`config.mk`:
```
export PLATFORM = asap7
export DESIGN_NAME = fetch_sequencer
export DESIGN_NICKNAME = d
export VERILOG_FILES = /design/src/rtl/fetch_sequencer_pkg.sv /design/src/rtl/fetch_sequencer.sv
export SDC_FILE = /design/constraint.sdc
export NUM_CORES = 1
export LEC_CHECK = 0
export CORE_ASPECT_RATIO = 1.4
export CORE_MARGIN = 1
export CORE_UTILIZATION = 45
export CORNER = WC
export DETAILED_ROUTE_END_ITERATION = 8
export DONT_BUFFER_PORTS = 1
export GPL_TIMING_DRIVEN = 0
export SKIP_CTS_REPAIR_TIMING = 1
export SLEW_MARGIN = 20
export SYNTH_ARGS = -nofsm -noshare
export SYNTH_HDL_FRONTEND = slang
export SYNTH_SLANG_ARGS = --single-unit
```
`constraint.sdc`:
```
# times in ps, capacitances in fF
create_clock -name clk -period 400 [get_ports clk]
set_input_delay 80 -clock clk [delete_from_list [all_inputs] [get_ports clk]]
set_output_delay 80 -clock clk [all_outputs]
set_load 10 [all_outputs]
```
`src/rtl/fetch_sequencer_pkg.sv`:
```
// Shared definitions for the instruction fetch sequencer.
//   PC_W          : default word-address width of the instruction memory
//   INSTR_W       : default instruction width
//   HALT_SENTINEL : instruction word that stops fetching (all ones)
//   fsm_state_t   : fetch FSM state encoding (IDLE, FETCH, HALT)
package fetch_sequencer_pkg;

    localparam int PC_W    = 8;
    localparam int INSTR_W = 32;

    localparam logic [31:0] HALT_SENTINEL = 32'hFFFF_FFFF;

    typedef enum logic [1:0] {
        S_IDLE  = 2'd0,
        S_FETCH = 2'd1,
        S_HALT  = 2'd2
    } fsm_state_t;

endpackage

```
`src/rtl/fetch_sequencer.sv`:
```
// Instruction fetch sequencer with a one-cycle fetch latency.
// Drives pc to a combinational instruction memory owned by the parent and
// registers the returned word into a single output slot.
//
// Ports:
//   clk, reset      : single clock, synchronous active-high reset
//   start, start_pc : one-cycle pulse that begins fetching at start_pc
//                     (honoured only in IDLE and HALT)
//   pc              : address presented to the instruction memory
//   instruction     : memory data for pc, valid in the same cycle
//   branch_taken,
//   branch_target   : redirect in FETCH; flushes the output slot
//   instr_out,
//   pc_out          : registered instruction and its address
//   valid_out       : output slot holds a live instruction
//   ready_in        : downstream accepts the slot this cycle
//   halted          : high while in HALT
//   fetch_count     : saturating count of accepted instructions
//   dbg_state       : current FSM state, for observation only
//
// Handshake: the output slot transfers on every cycle where valid_out and
// ready_in are both high. While valid_out is high and ready_in is low the
// slot and pc hold. A branch flush drops the slot even if it is being
// accepted in that same cycle; that acceptance still counts.
module fetch_sequencer #(
    parameter int PC_W    = fetch_sequencer_pkg::PC_W,
    parameter int INSTR_W = fetch_sequencer_pkg::INSTR_W
) (
    input  logic               clk,
    input  logic               reset,
    input  logic               start,
    input  logic [PC_W-1:0]    start_pc,
    output logic [PC_W-1:0]    pc,
    input  logic [INSTR_W-1:0] instruction,
    input  logic               branch_taken,
    input  logic [PC_W-1:0]    branch_target,
    output logic [INSTR_W-1:0] instr_out,
    output logic [PC_W-1:0]    pc_out,
    output logic               valid_out,
    input  logic               ready_in,
    output logic               halted,
    output logic [15:0]        fetch_count,
    output logic [1:0]         dbg_state
);

    import fetch_sequencer_pkg::*;

    fsm_state_t         r_state;
    logic [PC_W-1:0]    r_pc;
    logic [INSTR_W-1:0] r_instr;
    logic [PC_W-1:0]    r_pc_out;
    logic               r_valid;
    logic               r_halted;
    logic [15:0]        r_count;

    fsm_state_t         w_state_n;
    logic [PC_W-1:0]    w_pc_n;
    logic [INSTR_W-1:0] w_instr_n;
    logic [PC_W-1:0]    w_pc_out_n;
    logic               w_valid_n;
    logic               w_halted_n;
    logic               w_advance;
    logic               w_is_sentinel;
    logic               w_accept;

    // The halt sentinel is the all-ones word at any instruction width.
    assign w_is_sentinel = &instruction;
    assign w_advance     = !r_valid || ready_in;
    assign w_accept      = r_valid && ready_in;

    always_comb begin
        w_state_n  = r_state;
        w_pc_n     = r_pc;
        w_instr_n  = r_instr;
        w_pc_out_n = r_pc_out;
        w_valid_n  = r_valid;
        w_halted_n = r_halted;

        case (r_state)
            S_IDLE, S_HALT: begin
                w_valid_n = 1'b0;
                if (start) begin
                    w_pc_n     = start_pc;
                    w_halted_n = 1'b0;
                    w_state_n  = S_FETCH;
                end
            end

            S_FETCH: begin
                // A redirect outranks stall and sentinel detection: the
                // word at the old pc is discarded, leaving one bubble.
                if (branch_taken) begin
                    w_pc_n    = branch_target;
                    w_valid_n = 1'b0;
                end else if (w_advance) begin
                    if (w_is_sentinel) begin
                        // pc stays on the sentinel address.
                        w_valid_n  = 1'b0;
                        w_halted_n = 1'b1;
                        w_state_n  = S_HALT;
                    end else begin
                        w_instr_n  = instruction;
                        w_pc_out_n = r_pc;
                        w_valid_n  = 1'b1;
                        w_pc_n     = r_pc + PC_W'(1);
                    end
                end
            end

            default: begin
                w_state_n = S_IDLE;
                w_valid_n = 1'b0;
            end
        endcase
    end

    always_ff @(posedge clk) begin
        if (reset) begin
            r_state  <= S_IDLE;
            r_pc     <= '0;
            r_instr  <= '0;
            r_pc_out <= '0;
            r_valid  <= 1'b0;
            r_halted <= 1'b0;
        end else begin
            r_state  <= w_state_n;
            r_pc     <= w_pc_n;
            r_instr  <= w_instr_n;
            r_pc_out <= w_pc_out_n;
            r_valid  <= w_valid_n;
            r_halted <= w_halted_n;
        end
    end

    always_ff @(posedge clk) begin
        if (reset) begin
            r_count <= '0;
        end else if (w_accept && (r_count != 16'hFFFF)) begin
            r_count <= r_count + 16'd1;
        end
    end

    assign pc          = r_pc;
    assign instr_out   = r_instr;
    assign pc_out      = r_pc_out;
    assign valid_out   = r_valid;
    assign halted      = r_halted;
    assign fetch_count = r_count;
    assign dbg_state   = r_state;

endmodule

```
==> results.tsv, run 1 <==
metric	value	unit
Area after DPL	54.7	sq um
Residual DRC	0	
fraction of layout instances using a drive strength above 1	0.428	
Rows	46	
Detail Route Antenna Nets	0	
Synth Register Bits	68	
Max-slew headroom	0.402	
Final setup viols	58	
CTS sink count	68	
maximum vdd drop	2.29	mV
status	finished with violations	
Total GRT Usage	0.0797	
Startpoint Class	flop	
Final Hold Fails	0	
Core ar.	111	sq um
syn nets	471	
WP data arrival	516	ps
Iteration-0 DRC Markers	73	
grt total ovfl	0	
Via Count	3559	
Syn. warnings	1	
Async SR Flop Fraction	0	
Setup WS pre-CTS	-66.6	ps
max_cap viols	0	
clock skew	5.93	ps
Sw Share	0.323	
Psw	0.126	mW
Final nets	506	
WHS	10.1	ps
Seq/Total Area, Yosys	0.385	
Setup WS post-layout	-42.3	ps
R2R setup slack	-42	ps
P_leak	803	nW
worst hold stages	1	
TritonCTS clock tree	built	
Worst-Skew Late Latency	92	ps
Worst Tran Pin Value	191	ps
diodes inserted	0	
clk root buf	BUFx4	
CTS HTree Levels	3	
fin. max-slew vios	0	
wire per inst	1.95	um
fin crit period	442	ps
Required @ worst endpoint	474	ps
first-pass detailed-route iteration total	2	
post-route cell area	58.9	sq um
post-layout util	0.529	
pwr/cell area	6600	nW/um^2
CP Class	flop to flop	
RD Place Congestion	0.545	
Max Fclk	2.26	GHz
clock slew at reported path FFs	35	ps
CTS Buf Count	9	
Synth Instances	418	
CP endpoint kind	flop	
CP Max Fanout	10	
first-pass GRT wire length	1.63	mm
Die X	11.0	um
clk buf depth	2	
Synth cell types	32	
Die Y	14.7	um
Hold Path Class	primary input to flop	
synthesized area	51.5	sq um
vias in the first global route	3430	
IO Pins	121	
Reg2Reg Depth	9	
largest net degree at the start of global routing	13	
Clock power frac	0.302	
RSZ-0062 raised after global routing	true	
DRT Wirelength	1.07	mm
top_reg_cell synth	DFFHQNx1	
Syn Area/Cell	0.123	sq um
vias per cell	6.47	
Initial Util	0.462	
port buffer count	0	
Cell Int Power	0.263	mW
Setup TNS	-1633	ps
full die area	162	sq um
logic gate share of total power	0.241	
fin crit share	1.11	
Syn-to-layout area delta	14.4	%
Post-DP HPWL	810	um
part of the power in registers	0.457	
failing checks	setup timing	
cells in the final DEF, fill, tap and decap left out, drive strengths merged:
cell type  Yosys  routed
OR4            6       6
NOR3           2       2
AND2          10      10
OR5            2       2
AND3          16      16
OR3           12      12
AOI211         1       1
AO21          19      19
AND5           3       3
OA211         44      44
AO221          3       3
INV           71      76
OA21           5       5
NOR2          10      10
BUF           60      95
OA22           1       1
DFFHQN        68      68
NAND2         51      51
AND4          12      12
OR2            5       5
AOI221         1       1
NAND3          1       1
AOI21          3       3
OAI21          3       3
AO32           1       1
XNOR2          8       8
per-layer routing:
| layer | track usage | vias to the layer above | wire (um) |
|---|---|---|---|
| M4 | 0.0489 | 81 | 142 |
| M3 | 0.151 | 236 | 478 |
| M2 | 0.147 | 1827 | 367 |
| M5 | 0.0464 | 0 | 84 |
| M6 | 0 | 0 | 0 |
| M7 | 0 | - | 0 |
| M1 | - | 1415 | - |
Yosys cell counts, types with 2 or more instances:
| master | count | share of area |
|---|---|---|
| INVx1 | 70 | 0.059 |
| NOR3x1 | 2 | 0.0062 |
| XNOR2x2 | 8 | 0.025 |
| OA21x2 | 5 | 0.0099 |
| NOR2x1 | 10 | 0.017 |
| AO21x1 | 18 | 0.031 |
| OR2x2 | 5 | 0.0085 |
| AND5x1 | 3 | 0.0068 |
| AND2x2 | 10 | 0.017 |
| OR4x1 | 6 | 0.012 |
| BUFx12f | 5 | 0.025 |
| BUFx3 | 40 | 0.068 |
| AOI21x1 | 3 | 0.0068 |
| OR3x1 | 12 | 0.020 |
| DFFHQNx1 | 68 | 0.39 |
| OA211x2 | 44 | 0.10 |
| NAND2x1 | 51 | 0.087 |
| OAI21x1 | 3 | 0.0068 |
| AND4x1 | 12 | 0.024 |
| AND3x4 | 2 | 0.0079 |
| BUFx2 | 15 | 0.021 |
| AND3x1 | 14 | 0.024 |
| AO221x1 | 3 | 0.0085 |
registers in the layout, summed over array words and instances (netlist names):
signal	cells
instr_out	32
pc_out	8
dbg_state	2
valid_out	1
fetch_count	16
pc	8
halted	1
worst paths after layout:
check,start,endpoint
worst max-delay path,dbg_state[0]$_SDFFE_PP0P_,instr_out[27]$_SDFFE_PP0P_
worst min-delay path,instruction[19],instr_out[19]$_SDFFE_PP0P_
worst max register to register,dbg_state[0]$_SDFFE_PP0P_,instr_out[27]$_SDFFE_PP0P_
worst min register to register,halted$_SDFFE_PP0P_,halted$_SDFFE_PP0P_
power by group through the flow:
| stage | logic [mW] | registers, mW | clock network, mW |
|---|---|---|---|
| 2_1_floorplan | 0.0847 | 0.184 | 0 |
| 3_5_place_dp | 0.0903 | 0.185 | 0 |
| 6_report | 0.0939 | 0.178 | 0.117 |
| 5_1_grt | 0.0975 | 0.178 | 0.125 |
| 3_3_place_gp | 0.0901 | 0.185 | 0 |
| 4_1_cts | 0.0906 | 0.178 | 0.119 |
logic make-up (layout without fill, tap and decap cells):
logic type | Yosys count | after routing | synth area share
AO/OA/AOI/OAI | 81 | 81 | 0.177
XOR/XNOR | 8 | 8 | 0.0249
buffers and inverters | 131 | 171 | 0.175
flip-flops | 68 | 68 | 0.385
AND/OR/NAND/NOR | 130 | 130 | 0.238
metrics by stage:
stage               power, mW  std cells
floorplan               0.268        418
global placement        0.275        510
detailed placement      0.275        510
CTS                     0.388        526
global route            0.400        550
finish                  0.389        550
area by class of cell:
class                           instances  area, sq um
Clock buffer                           11         1.43
Tap cell                               92         2.68
Timing Repair Buffer                   29         2.45
Clock inverter                          5        0.394
Fill cell                             618         52.4
Inverter                               71         3.24
Sequential cell                        68         19.8
Buffer                                 55         5.60
Multi-Input combinational cell        219         23.3
worst max-delay path: stages (launching register included):
cell and delay (ps):
DFFHQNx1 102, INVx4 46, NAND2x2 25, OR3x1 48, AO21x2 50, BUFx12f 35, BUFx12f 31, NAND2x1 17
OA211x2 41, BUFx3 24
(Power assumes the default switching activity.)
==> run 2, diff against run 1 <==
--- a/config.mk
+++ b/config.mk
@@ -6,12 +6,12 @@
 export NUM_CORES = 1
 export LEC_CHECK = 0
 export CORE_ASPECT_RATIO = 1.4
-export CORE_MARGIN = 1
 export CORE_UTILIZATION = 45
 export CORNER = WC
 export DETAILED_ROUTE_END_ITERATION = 8
 export DONT_BUFFER_PORTS = 1
 export GPL_TIMING_DRIVEN = 0
+export REMOVE_ABC_BUFFERS = 1
 export SKIP_CTS_REPAIR_TIMING = 1
 export SLEW_MARGIN = 20
 export SYNTH_ARGS = -nofsm -noshare
==> results.tsv, run 2 (same netlist as run 1, synthesis figures left out) <==
metric	value	unit
status	finished with violations	
failing checks	setup timing	
commonest cells after routing, fill and taps aside	DFFHQNx1 (68), INVx1 (67), NAND2x1 (45)	
Total GRT Usage	0.0750	
largest net degree at the start of global routing	26	
first-pass detailed-route iteration total	4	
M3 routed wirelength	490	um
diodes inserted	0	
CP Max Fanout	10	
Initial Util	0.462	
Crit path largest cell delay	104	ps
Clock power frac	0.286	
port buffer count	0	
Via Count	3447	
clk root buf	BUFx4	
Core ar.	111	sq um
CP bufs+invs	3	
Hold Path Class	primary input to flop	
IO Pins	121	
CP endpoint kind	flop	
P_leak	703	nW
fin. max-slew vios	0	
clk buf depth	2	
Post-DP HPWL	731	um
full die area	162	sq um
clock skew	6.48	ps
Cell Int Power	0.252	mW
pwr/cell area	6630	nW/um^2
fin crit share	1.09	
DRT Wirelength	1.07	mm
WP data arrival	504	ps
CP max stage cell	DFFHQNx1	
Final Hold Fails	0	
max reg flops	32	
Sw Share	0.315	
Max Fclk	2.30	GHz
vias in the first global route	3138	
RD Place Congestion	0.552	
M4 Routed Length	135	um
Startpoint Class	flop	
clock slew at reported path FFs	33	ps
CTS HTree Levels	3	
grt total ovfl	0	
fraction of layout instances using a drive strength above 1	0.364	
Setup WS pre-CTS	-158	ps
RSZ-0062 raised after global routing	true	
wire per inst	2.10	um
Max-slew headroom	0.394	
most frequent CP cell	BUFx12f	
Syn-to-layout area delta	7.87	%
logic gate share of total power	0.231	
first-pass GRT wire length	1.53	mm
Residual DRC	0	
Worst-Skew Late Latency	90	ps
Worst Tran Pin Value	194	ps
CTS sink count	68	
worst-path cell chain	INVx4, NAND2x2, OR3x1, AO21x2, BUFx12f, BUFx12f, NAND2x1, OA211x2	
part of the power in registers	0.483	
CP Class	flop to flop	
Iteration-0 DRC Markers	92	
Setup WS post-layout	-34.1	ps
Psw	0.116	mW
maximum vdd drop	1.80	mV
Final setup viols	57	
commonest non-fill, non-tap cell in the layout	DFFHQNx1	
Required @ worst endpoint	469	ps
Die Y	14.7	um
Final nets	470	
CTS Buf Count	9	
vias per cell	6.73	
fin crit period	434	ps
R2R setup slack	-34	ps
cell family with the largest share of critical-path delay	buffers and inverters	
TritonCTS clock tree	built	
Detail Route Antenna Nets	0	
Die X	11.0	um
Rows	46	
M2 Wirelength	371	um
Setup TNS	-1425	ps
max_cap viols	0	
==> run 2: changes by cell type in the layout (fill, tap and decap cells not counted), moves of 3 or more <==
cell,previous run,this run
BUFx3,39,5
BUFx2,37,32
NAND2x1,41,45
NAND2x2,10,6
INVx2,4,1
==> run 2: worst paths after layout <==
check,from,to,depth (start not counted)
worst max-delay path,dbg_state[0]$_SDFFE_PP0P_,instr_out[26]$_SDFFE_PP0P_,8
worst min-delay path,instruction[6],instr_out[6]$_SDFFE_PP0P_,1
worst max register to register,dbg_state[0]$_SDFFE_PP0P_,instr_out[26]$_SDFFE_PP0P_,8
worst min register to register,halted$_SDFFE_PP0P_,halted$_SDFFE_PP0P_,1
==> run 2: area by class of cell <==
class / count / area [sq um]
Clock buffer: 13 / 1.47
Clock inverter: 1 / 0.0729
Fill cell: 592 / 55.8
Inverter: 71 / 3.22
Multi-Input combinational cell: 219 / 23.1
Sequential cell: 68 / 19.8
Tap cell: 92 / 2.68
Timing Repair Buffer: 48 / 5.18
==> run 2: power groups by stage <==
| stage | Sequential (mW) | Combinational, mW | Clock [mW] |
|---|---|---|---|
| 6_report | 0.178 | 0.0850 | 0.105 |
| 5_1_grt | 0.178 | 0.0879 | 0.112 |
| 4_1_cts | 0.178 | 0.0771 | 0.108 |
| 3_5_place_dp | 0.184 | 0.0768 | 0 |
| 3_3_place_gp | 0.184 | 0.0760 | 0 |
| 2_1_floorplan | 0.183 | 0.0708 | 0 |
==> run 2: through the flow <==
| stage | hold slack [ps] | total power, mW | area, sq um | std cells | util |
|---|---|---|---|---|---|
| 6_report | 11.7 | 0.368 | 55.5 | 512 | 0.499 |
| 2_1_floorplan | 71.3 | 0.254 | 45.6 | 358 | - |
| 4_1_cts | -27.5 | 0.363 | 51.1 | 470 | 0.459 |
| 5_1_grt | 2.16 | 0.379 | 55.5 | 512 | 0.499 |
| 3_5_place_dp | 74.7 | 0.261 | 49.5 | 456 | 0.445 |
| 3_3_place_gp | 74.8 | 0.260 | 48.3 | 450 | 0.433 |
==> run 2: layer usage <==
layer	share of wire	GRT usage
M5	0.070	0.0377
M6	0	0
M3	0.46	0.139
M7	0	0
M4	0.13	0.0484
M2	0.35	0.145
==> run 3, diff against run 2 <==
--- a/config.mk
+++ b/config.mk
@@ -8,6 +8,7 @@
 export CORE_ASPECT_RATIO = 1.4
 export CORE_UTILIZATION = 45
 export CORNER = WC
+export CTS_BUF_LIST = BUFx16f_ASAP7_75t_R
 export DETAILED_ROUTE_END_ITERATION = 8
 export DONT_BUFFER_PORTS = 1
 export GPL_TIMING_DRIVEN = 0
==> results.tsv, run 3 (same netlist as run 1, synthesis figures left out) <==
metric	value	unit
status	finished with violations	
failing checks	setup timing	
clock slew at reported path FFs	15	ps
r2r startpoint	fetch_count[7]$_SDFFE_PP0P_	
Die Y	14.7	um
CTS Buf Count	9	
port buffer count	0	
clk root buf	BUFx16f	
Non-Filler Instances	506	
M4 GRT Util	0.0446	
Hold Path Class	primary input to flop	
Required @ worst endpoint	444	ps
Via Count	3376	
Worst Tran Pin Value	195	ps
Setup WS post-layout	-30.0	ps
Final nets	464	
pwr/cell area	7990	nW/um^2
M2 Track Usage GR	0.147	
Residual DRC	0	
clock skew	4.62	ps
FILL cells	592	
largest net degree at the start of global routing	26	
CP max stage cell	OR5x2	
fraction of layout instances using a drive strength above 1	0.350	
commonest non-fill, non-tap cell in the layout	INVx1	
vias in the first global route	3141	
full die area	162	sq um
post-layout util	0.509	
vias per cell	6.67	
CP Class	flop to flop	
capturing point of the worst reg2reg path	fetch_count[4]$_SDFFE_PP0P_	
Reg2Reg Depth	6	
wire per inst	2.04	um
RSZ-0062 raised after global routing	true	
Startpoint Class	flop	
max reg flops	32	
fin. max-slew vios	0	
commonest cells after routing, fill and taps aside	INVx1 (70), DFFHQNx1 (68), NAND2x1 (44), OA211x2 (44), BUFx2 (25)	
Final Hold Fails	0	
Initial Util	0.462	
Final setup viols	54	
post-route cell area	56.7	sq um
IO Pins	121	
Max-slew headroom	0.391	
CTS HTree Levels	3	
grt total ovfl	0	
Min-Delay Endpoint	fetch_count[10]$_SDFFE_PP0P_	
DRT Wirelength	1.03	mm
min-delay src	reset	
Core ar.	111	sq um
TritonCTS clock tree	built	
maximum vdd drop	2.29	mV
max_cap viols	0	
placed insts	456	
Iteration-0 DRC Markers	97	
Max Fclk	2.33	GHz
WP data arrival	474	ps
grt M3 use	0.140	
CP endpoint kind	flop	
Setup WS pre-CTS	-158	ps
M2 Wirelength	356	um
M3 routed wirelength	466	um
diodes inserted	0	
Total GRT Usage	0.0751	
first-pass detailed-route iteration total	4	
Area after DPL	49.5	sq um
Most Used Layer, Global Route	M2	
Syn-to-layout area delta	10.1	%
first-pass GRT wire length	1.53	mm
Setup TNS	-1127	ps
Rows	46	
CTS sink count	68	
fin crit share	1.08	
M4 Routed Length	134	um
Post-DP HPWL	731	um
worst hold stages	1	
Die X	11.0	um
R2R setup slack	-30	ps
RD Place Congestion	0.552	
fin crit period	430	ps
P_leak	735	nW
clk buf depth	2	
worst-path cell chain	OR5x2, OR4x1, AND3x2, AND5x1, XNOR2x2, AND2x2	
CP Max Fanout	4	
Detail Route Antenna Nets	0	
Crit path largest cell delay	101	ps
Worst-Skew Late Latency	64	ps
## run 3: cell count changes in the layout (fill, tap and decap cells not counted), sizes merged
cell,delta
BUF,-10
INV,+4
## run 3: stage by stage
| step | hold slack, ps | total power, mW |
|---|---|---|
| global placement | 74.8 | 0.260 |
| CTS | 4.63 | 0.449 |
| detailed placement | 74.7 | 0.261 |
| finish | 5.11 | 0.453 |
| global route | 3.59 | 0.464 |
| floorplan | 71.3 | 0.254 |
## run 3: power breakdown
group	total (mW)	switching, mW	internal [mW]
Clock	0.189	0.0666	0.123
Combinational	0.0833	0.0548	0.0280
Sequential	0.180	0.00724	0.173
## run 3: worst max path at each step
| stage | startpoint | to | slack [ps] |
|---|---|---|---|
| finish | fetch_count[7]$_SDFFE_PP0P_ | fetch_count[4]$_SDFFE_PP0P_ | -30 |
| global route | dbg_state[0]$_SDFFE_PP0P_ | instr_out[11]$_SDFFE_PP0P_ | -44 |
| CTS | dbg_state[0]$_SDFFE_PP0P_ | instr_out[9]$_SDFFE_PP0P_ | -158 |
| detailed placement | dbg_state[0]$_SDFFE_PP0P_ | instr_out[9]$_SDFFE_PP0P_ | -158 |
| global placement | dbg_state[0]$_SDFFE_PP0P_ | instr_out[0]$_SDFFE_PP0P_ | -247 |
| floorplan | dbg_state[0]$_SDFFE_PP0P_ | instr_out[0]$_SDFFE_PP0P_ | -173 |
## run 3: layout make-up
type                    instances  area [sq um]  share of cell area
multi-input cells             219          23.1               0.408
inverters                      71          3.21              0.0566
clock buffers                   9          2.89              0.0509
well taps                      92          2.68              0.0473
repair buffers                 42          4.68              0.0825
clock inverters                 5         0.277             0.00489
flip-flops and latches         68          19.8               0.350
## run 3: metal layers
layer  share of wire  up-vias
M1                 -     1329
M2              0.34     1745
M3              0.45      222
M4              0.13       80
M5             0.074        0
M6                 0        0
M7                 0        -
## run 3: worst max-delay path: cells and delay by family (launching register included)
family | cells | cell delay (ps)
xor+xnor | 1 | 47
flops | 1 | 86
simple gates | 5 | 276
